$ cat src/rtl/outer_product_sched.sv
// Outer-product scheduler: collects N (A,B) element pairs, then streams the
// N*N products A[i]*B[j] in row-major order through a shared multiplier,
// honouring downstream backpressure.
module outer_product_sched #(
  parameter int unsigned N      = 16,
  parameter int unsigned DW_IN  = 4,
  parameter int unsigned DW_OUT = 8
) (
  input  logic              clk,
  input  logic              rst,
  input  logic              in_valid,
  output logic              in_ready,
  input  logic [DW_IN-1:0]  in_matrix_A,
  input  logic [DW_IN-1:0]  in_matrix_B,
  output logic              out_valid,
  input  logic              out_ready,
  output logic [DW_OUT-1:0] out_matrix,
  output logic              out_last,
  output logic              busy
);

  // N is assumed to be a power of two so k splits cleanly into {i, j}.
  localparam int unsigned CW = $clog2(N);
  localparam int unsigned KW = 2 * CW;

  typedef enum logic [1:0] {
    StIdle,
    StLoad,
    StRun
  } state_e;

  state_e           state;
  logic [CW-1:0]    in_cnt;
  logic [KW-1:0]    k;
  logic [DW_IN-1:0] a_buf [N];
  logic [DW_IN-1:0] b_buf [N];

  logic              in_acc;
  logic              out_adv;
  logic [CW-1:0]     row;
  logic [CW-1:0]     col;
  logic [DW_OUT-1:0] prod;

  // Handshake qualifiers and the shared multiplier, indexed by the product counter.
  always_comb begin
    in_acc  = in_valid && in_ready;
    out_adv = !out_valid || out_ready;
    row     = k[KW-1:CW];
    col     = k[CW-1:0];
    prod    = DW_OUT'(a_buf[row]) * DW_OUT'(b_buf[col]);
  end

  // Operand buffers; no reset since a new frame always overwrites every entry.
  // in_ready is low in RUN, so RUN-time pairs never reach the buffers.
  always_ff @(posedge clk) begin
    if (in_acc) begin
      a_buf[in_cnt] <= in_matrix_A;
      b_buf[in_cnt] <= in_matrix_B;
    end
  end

  // Control FSM with registered handshake outputs.
  always_ff @(posedge clk) begin
    if (rst) begin
      state      <= StIdle;
      in_cnt     <= '0;
      k          <= '0;
      in_ready   <= 1'b1;
      out_valid  <= 1'b0;
      out_matrix <= '0;
      out_last   <= 1'b0;
      busy       <= 1'b0;
    end else begin
      unique case (state)
        StIdle: begin
          if (in_acc) begin
            in_cnt <= in_cnt + CW'(1);
            state  <= StLoad;
            busy   <= 1'b1;
          end
        end
        StLoad: begin
          if (in_acc) begin
            if (in_cnt == CW'(N - 1)) begin
              in_cnt   <= '0;
              k        <= '0;
              in_ready <= 1'b0;
              state    <= StRun;
            end else begin
              in_cnt <= in_cnt + CW'(1);
            end
          end
        end
        StRun: begin
          // Everything is frozen while a product waits for out_ready.
          if (out_adv) begin
            if (out_valid && out_last) begin
              out_valid  <= 1'b0;
              out_matrix <= '0;
              out_last   <= 1'b0;
              k          <= '0;
              in_ready   <= 1'b1;
              busy       <= 1'b0;
              state      <= StIdle;
            end else begin
              out_valid  <= 1'b1;
              out_matrix <= prod;
              out_last   <= (k == KW'(N * N - 1));
              k          <= k + KW'(1);
            end
          end
        end
        default: begin
          state <= StIdle;
        end
      endcase
    end
  end

endmodule

$ cat config.mk
export PLATFORM = asap7
export DESIGN_NAME = outer_product_sched
export DESIGN_NICKNAME = d
export VERILOG_FILES = /design/src/rtl/outer_product_sched.sv
export SDC_FILE = /design/constraint.sdc
export NUM_CORES = 1
export LEC_CHECK = 0
export BUFFER_PORTS_ARGS = -buffer_cell BUFx2_ASAP7_75t_R
export CAP_MARGIN = 20
export CORE_MARGIN = 3
export CORE_UTILIZATION = 50
export CORNER = BC
export DETAILED_ROUTE_END_ITERATION = 8
export PLACE_DENSITY = 0.7
export SETUP_SLACK_MARGIN = 10.0
export SYNTH_ARGS = -nofsm -noshare
export SYNTH_HDL_FRONTEND = slang
export SYNTH_SLANG_ARGS = --single-unit
$ cat constraint.sdc
# times in ps, capacitances in fF
create_clock -name clk -period 560 [get_ports clk]
set_input_delay 112 -clock clk [delete_from_list [all_inputs] [get_ports clk]]
set_output_delay 112 -clock clk [all_outputs]
set_load 2 [all_outputs]
==> impl_metrics.env, run 1 <==
export IMPL_dieWidth_um=21.2
export IMPL_clk_pin_slew_worst_paths_ps=15
export IMPL_finClkSkew_ps=3.94
export IMPL_clkPwrFrac_pct=35.8
export IMPL_ir_drop_v=0.00333
export IMPL_ys_ff_latch=162
export IMPL_synth_cell_area_um2=116
export IMPL_crit_type="register to register"
export IMPL_fp_dieH_um=21.2
export IMPL_synth_nets=921
export IMPL_p_leak_nw=82.7
export IMPL_multi_input_area_um2=58.6
export IMPL_remaining_drc_errors=0
export IMPL_grt_overflow_total=0
export IMPL_r2r_slack_ps=99
export IMPL_ys_warn_count=1
export IMPL_status="completed"
export IMPL_p_sw_uw=409
export IMPL_intPower_mw=1.10
export IMPL_dr_pass1_iters=4
export IMPL_timing_rr_end="out_matrix[4]"
export IMPL_synthCells=906
export IMPL_fmax_mhz=2170
export IMPL_synth_cell_types=38
export IMPL_place_hpwl_mm=1.54
export IMPL_row_count=55
export IMPL_synth_ff_type="DFFHQNx1"
export IMPL_detail_route_iter0_violations=194
export IMPL_hold_buffers=0
export IMPL_clk_latency_ps=63
export IMPL_drv_cap=0
export IMPL_start_util_pct=51.3
export IMPL_gp_congestion=0.559
export IMPL_ioPinCount=24
export IMPL_root_buffer="BUFx4"
export IMPL_tritoncts="built"
export IMPL_h_tree_depth=4
export IMPL_yosysTopAreaCell="DFFHQNx1"
export IMPL_dr_total_vias=7444
export IMPL_synth_top_area_share_pct=40.9
export IMPL_endpoint_kind="register"
export IMPL_crit_chain="BUFx3, NAND2x1, OA211x2, OA33x2, AND4x2, XNOR2x2, XNOR2x2, FAx1, FAx1, XNOR2x2, XNOR2x1, AO32x1, AND2x2"
export IMPL_final_hold_violation_count=0
export IMPL_synth_most_common_cell="DFFHQNx1"
export IMPL_yosysSeqAreaShare_pct=40.9
export IMPL_maxSlewHeadroom_pct=60.8
export IMPL_min_path_cells=1
export IMPL_cp_common_cell="XNOR2x2"
export IMPL_post_route_period_util_pct=82.3
export IMPL_critPathMaxStageDelay_ps=72
export IMPL_grt_max_degree=52
export IMPL_synthArstFlopShare_pct=0
export IMPL_min_to="b_buf[3][3]"
export IMPL_grt_pass1_wl_mm=3.45
export IMPL_nFillCells=1196
export IMPL_postCtsSetupBuffers=0
export IMPL_grt_pass1_vias=6696
export IMPL_portBuffers=23
export IMPL_hold_start="b_buf[3][3]"
export IMPL_wl_per_cell_um=2.17
export IMPL_synth_common_cells="162 x DFFHQNx1, 135 x NAND2x1, 97 x INVx1, 83 x AO21x1"
export IMPL_detail_route_antenna_nets=0
export IMPL_powerDensity_nw_per_um2=12300
export IMPL_critical_path_slowest_cell="FAx1"
export IMPL_finalMaxSlewViolations=0
export IMPL_clockBufferDepth=2
export IMPL_p_sw_share_pct=27.0
export IMPL_critPathRequiredTime_ps=614
export IMPL_worst_r2r_path_depth=13
export IMPL_hp_class="register to register"
export IMPL_grt_usage_pct=5.88
export IMPL_worstPathMaxFanout=51
export IMPL_layout_drive_gt1_share_pct=30.6
export IMPL_wirelength_mm=2.20
export IMPL_viasPerCell=7.31
export IMPL_p_comb_share_pct=26.9
export IMPL_seq_power_share_pct=37.3
export IMPL_finalSetupViolations=0
export IMPL_area_growth_pct=6.59
export IMPL_cts_buffers=17
export IMPL_register_area_um2=47.3
export IMPL_setup_slack_ps=98.9
export IMPL_nNetsFinal=910
export IMPL_place_ws_ps=98.6
export IMPL_synth_area_leaders="DFFHQNx1 41%, NAND2x1 10%, OA211x2 6.5%"
export IMPL_diodes=0
export IMPL_crit_arrival_ps=515
export IMPL_avgSynthCellArea_um2=0.128
export IMPL_tns_ps=0
export IMPL_cts_sinks=162
export IMPL_finalCriticalPeriod_ps=461
export IMPL_die_area_um2=450
export IMPL_ctsResizeCount=0
export IMPL_rsz0062_at_grt="false"
export IMPL_core_um2=225
export IMPL_worst_pin_slew_ps=126
export IMPL_cp_start_kind="register"
through the flow:
| stage | total power [mW] | std cells | hold WS, ps | instance area [µm²] | utilization (%) |
|---|---|---|---|---|---|
| finish | 1.51 | 1018 | 36.3 | 123 | 54.7 |
| global route | 1.55 | 1018 | 38.4 | 123 | 54.7 |
| CTS | 1.52 | 1018 | 36.7 | 123 | 54.7 |
| detailed placement | 0.985 | 986 | 36.5 | 115 | 51.2 |
| global placement | 0.983 | 986 | 36.1 | 115 | 51.2 |
| floorplan | 0.947 | 906 | 35.1 | 116 | - |
worst max-delay path: cells and delay by family (launching register included):
family / cells / cell delay (ps)
flip-flops: 1 / 39
buffers and inverters: 1 / 44
AND/OR/NAND/NOR: 3 / 66
AO/OA/AOI/OAI: 3 / 65
XOR/XNOR: 4 / 96
adder cells (fa/ha/maj): 2 / 124
worst max-delay path by stage:
| stage | endpoint | slack, ps | cells after the start |
|---|---|---|---|
| finish | out_matrix[4] | 99 | 13 |
| detailed placement | out_matrix[4] | 99 | 12 |
| floorplan | out_matrix[4] | 156 | 13 |
| CTS | out_matrix[4] | 104 | 12 |
| global route | out_matrix[4] | 88 | 13 |
| global placement | out_matrix[4] | 103 | 12 |
power groups by stage:
stage	logic (mW)	clock network [mW]	registers, mW
after floorplan	0.372	0	0.575
after global placement	0.404	0	0.580
after detailed placement	0.406	0	0.579
after CTS	0.407	0.546	0.565
after global routing	0.423	0.559	0.567
final	0.406	0.542	0.564
kinds of logic after synthesis:
group	share of synthesized area (%)
AOI/OAI and AO/OA	23.3
xor gates and xnor gates	2.41
adders and majority gates	0.984
buffers and inverters	8.44
DFF	40.9
and+or+nand+nor	24.0
layer usage:
| metal | up-vias | routed length (µm) | GRT usage (%) |
|---|---|---|---|
| M1 | 3003 | - | - |
| M2 | 4057 | 886 | 13.2 |
| M3 | 327 | 1120 | 12.1 |
| M4 | 55 | 148 | 1.40 |
| M5 | 2 | 51 | 1.64 |
| M6 | 0 | 0 | 0 |
| M7 | - | 0 | 0 |
final cells by class:
class,instances,share of cell area [%]
multi-input cells,588,47.5
flip-flops and latches,162,38.4
clock buffers,26,5.43
inverters,98,3.49
well taps,110,2.60
repair buffers,28,1.72
clock inverters,6,0.840
cell usage in the layout (no fill, tap or decap), types with 9 or more instances in the layout:
cell	count
AND3x1	23
NAND2x1	135
BUFx2	23
INVx1	97
OA211x2	64
BUFx10	16
NOR2x1	73
OA33x2	14
AND2x2	33
OR3x1	22
DFFHQNx1	161
OA21x2	73
XNOR2x2	9
AO21x1	83
registers in the layout (all words and copies together), names as in the netlist, named ones only:
signal	flops
state	2
k	8
a_buf	64
out_last	1
in_ready	1
in_cnt	4
b_buf	64
out_valid	1
out_matrix	8
busy	1
No activity file was read; power rests on OpenSTA's default activity.
==> run 2: changes to the inputs <==
==> constraint.sdc (replaced) <==
# times in ps, capacitances in fF
create_clock -name clk -period 450 [get_ports clk]
set_input_delay 90 -clock clk [delete_from_list [all_inputs] [get_ports clk]]
set_output_delay 90 -clock clk [all_outputs]
set_load 2 [all_outputs]
==> impl_metrics.env, run 2 (synthesis results as in run 1) <==
export IMPL_grt_usage_pct=5.66
export IMPL_core_um2=225
export IMPL_detail_route_antenna_nets=0
export IMPL_critical_path_slowest_cell="FAx1"
export IMPL_dr_pass1_iters=4
export IMPL_post_route_period_util_pct=94.0
export IMPL_row_count=55
export IMPL_portBuffers=23
export IMPL_route_m3_wl_mm=1.07
export IMPL_final_util_pct=54.0
export IMPL_nFillCells=1171
export IMPL_dr_total_vias=7533
export IMPL_grt_pass1_vias=6650
export IMPL_critPathRequiredTime_ps=509
export IMPL_fmax_mhz=2360
export IMPL_detail_route_iter0_violations=232
export IMPL_finClkSkew_ps=4.23
export IMPL_nNetsFinal=915
export IMPL_layout_common_cells="161 x DFFHQNx1, 135 x NAND2x1, 97 x INVx1"
export IMPL_status="completed"
export IMPL_endpoint_kind="register"
export IMPL_diodes=0
export IMPL_powerDensity_nw_per_um2=14300
export IMPL_rsz0062_at_grt="false"
export IMPL_grt_pass1_wl_mm=3.34
export IMPL_area_growth_pct=5.24
export IMPL_dieWidth_um=21.2
export IMPL_fp_dieH_um=21.2
export IMPL_layout_drive_gt1_share_pct=30.9
export IMPL_top_layer="M5"
export IMPL_final_common_cell="DFFHQNx1"
export IMPL_p_leak_nw=81.9
export IMPL_remaining_drc_errors=0
export IMPL_setup_slack_ps=27.0
export IMPL_register_area_um2=47.3
export IMPL_die_area_um2=450
export IMPL_worst_pin_slew_ps=124
export IMPL_final_hold_violation_count=0
export IMPL_cts_sinks=162
export IMPL_start_util_pct=51.3
export IMPL_crit_type="register to register"
export IMPL_tns_ps=0
export IMPL_tritoncts="built"
export IMPL_place_ws_ps=7.68
export IMPL_crit_chain="INVx1, OA211x2, OA33x2, AND4x2, XNOR2x2, XNOR2x2, FAx1, FAx1, BUFx3, OA31x2, OAI21x1, AND4x1, OR3x1"
export IMPL_grt_max_degree=37
export IMPL_finalMaxSlewViolations=0
export IMPL_critPathMaxStageDelay_ps=70
export IMPL_viasPerCell=7.37
export IMPL_ioPinCount=24
export IMPL_hold_start="b_buf[3][3]"
export IMPL_clk_latency_ps=63
export IMPL_root_buffer="BUFx4"
export IMPL_finalSetupViolations=0
export IMPL_crit_arrival_ps=482
export IMPL_gp_congestion=0.566
export IMPL_maxSlewHeadroom_pct=61.3
export IMPL_grt_overflow_total=0
export IMPL_h_tree_depth=4
export IMPL_hp_class="register to register"
export IMPL_wl_m4_um=132
export IMPL_ir_drop_v=0.00409
export IMPL_largest_registers="a_buf x64, b_buf x64"
export IMPL_place_hpwl_mm=1.53
export IMPL_worstPathMaxFanout=12
export IMPL_wl_m2_um=908
export IMPL_cts_buffers=17
export IMPL_clk_pin_slew_worst_paths_ps=13
export IMPL_clockBufferDepth=2
export IMPL_wirelength_mm=2.16
export IMPL_drv_cap=0
export IMPL_wl_per_cell_um=2.11
export IMPL_cp_start_kind="register"
export IMPL_multi_input_area_um2=58.6
export IMPL_finalCriticalPeriod_ps=423
run 2: cell type report:
class / count / area share (%)
Clock inverter: 4 / 0.312
Inverter: 98 / 3.54
Timing Repair Buffer: 33 / 2.29
Clock buffer: 27 / 4.21
Tap cell: 110 / 2.64
Multi-Input combinational cell: 588 / 48.2
Sequential cell: 162 / 38.9
run 2: metal layers:
metal,global-route usage (%),vias up
M1,-,3012
M2,13.0,4177
M3,11.6,298
M4,1.52,46
M5,1.16,0
M6,0,0
M7,0,-
run 2: timing repair:
item                       4_1_cts  5_1_grt
gates resized for setup          0        0
hold buffers                     0        0
pin swaps                        1        1
setup buffers                    0        1
setup endpoints to repair        1        1
run 2: power by group:
part           switching, mW  internal (mW)  leakage, nW
clock                  0.210          0.317         5.08
sequential            0.0454          0.657         22.5
combinational          0.230          0.282         54.3
total                  0.486           1.26         81.9
run 2: stage by stage:
| step | area [µm²] | total power [mW] | hold WS (ps) | std cells |
|---|---|---|---|---|
| finish | 122 | 1.74 | 36.9 | 1022 |
| floorplan | 116 | 1.18 | 35.1 | 906 |
| global placement | 116 | 1.23 | 36.3 | 990 |
| CTS | 122 | 1.75 | 37.4 | 1021 |
| detailed placement | 116 | 1.23 | 37.1 | 990 |
| global route | 122 | 1.79 | 37.4 | 1022 |
run 2: worst paths after layout:
| check | endpoint | slack, ps | depth (start not counted) |
|---|---|---|---|
| max | out_matrix[6] | 27 | 13 |
| min | b_buf[3][3] | 37 | 1 |
| max reg2reg | out_matrix[6] | 27 | 13 |
| min reg2reg | b_buf[3][3] | 37 | 1 |
run 2: worst max-delay path: cells and delay by family, from the launching register on:
kind / cells / cell delay [ps]
fa+ha+maj: 2 / 106
compound gates: 4 / 103
buf+inv: 2 / 54
flops: 1 / 54
simple gates: 3 / 51
xor+xnor: 2 / 48
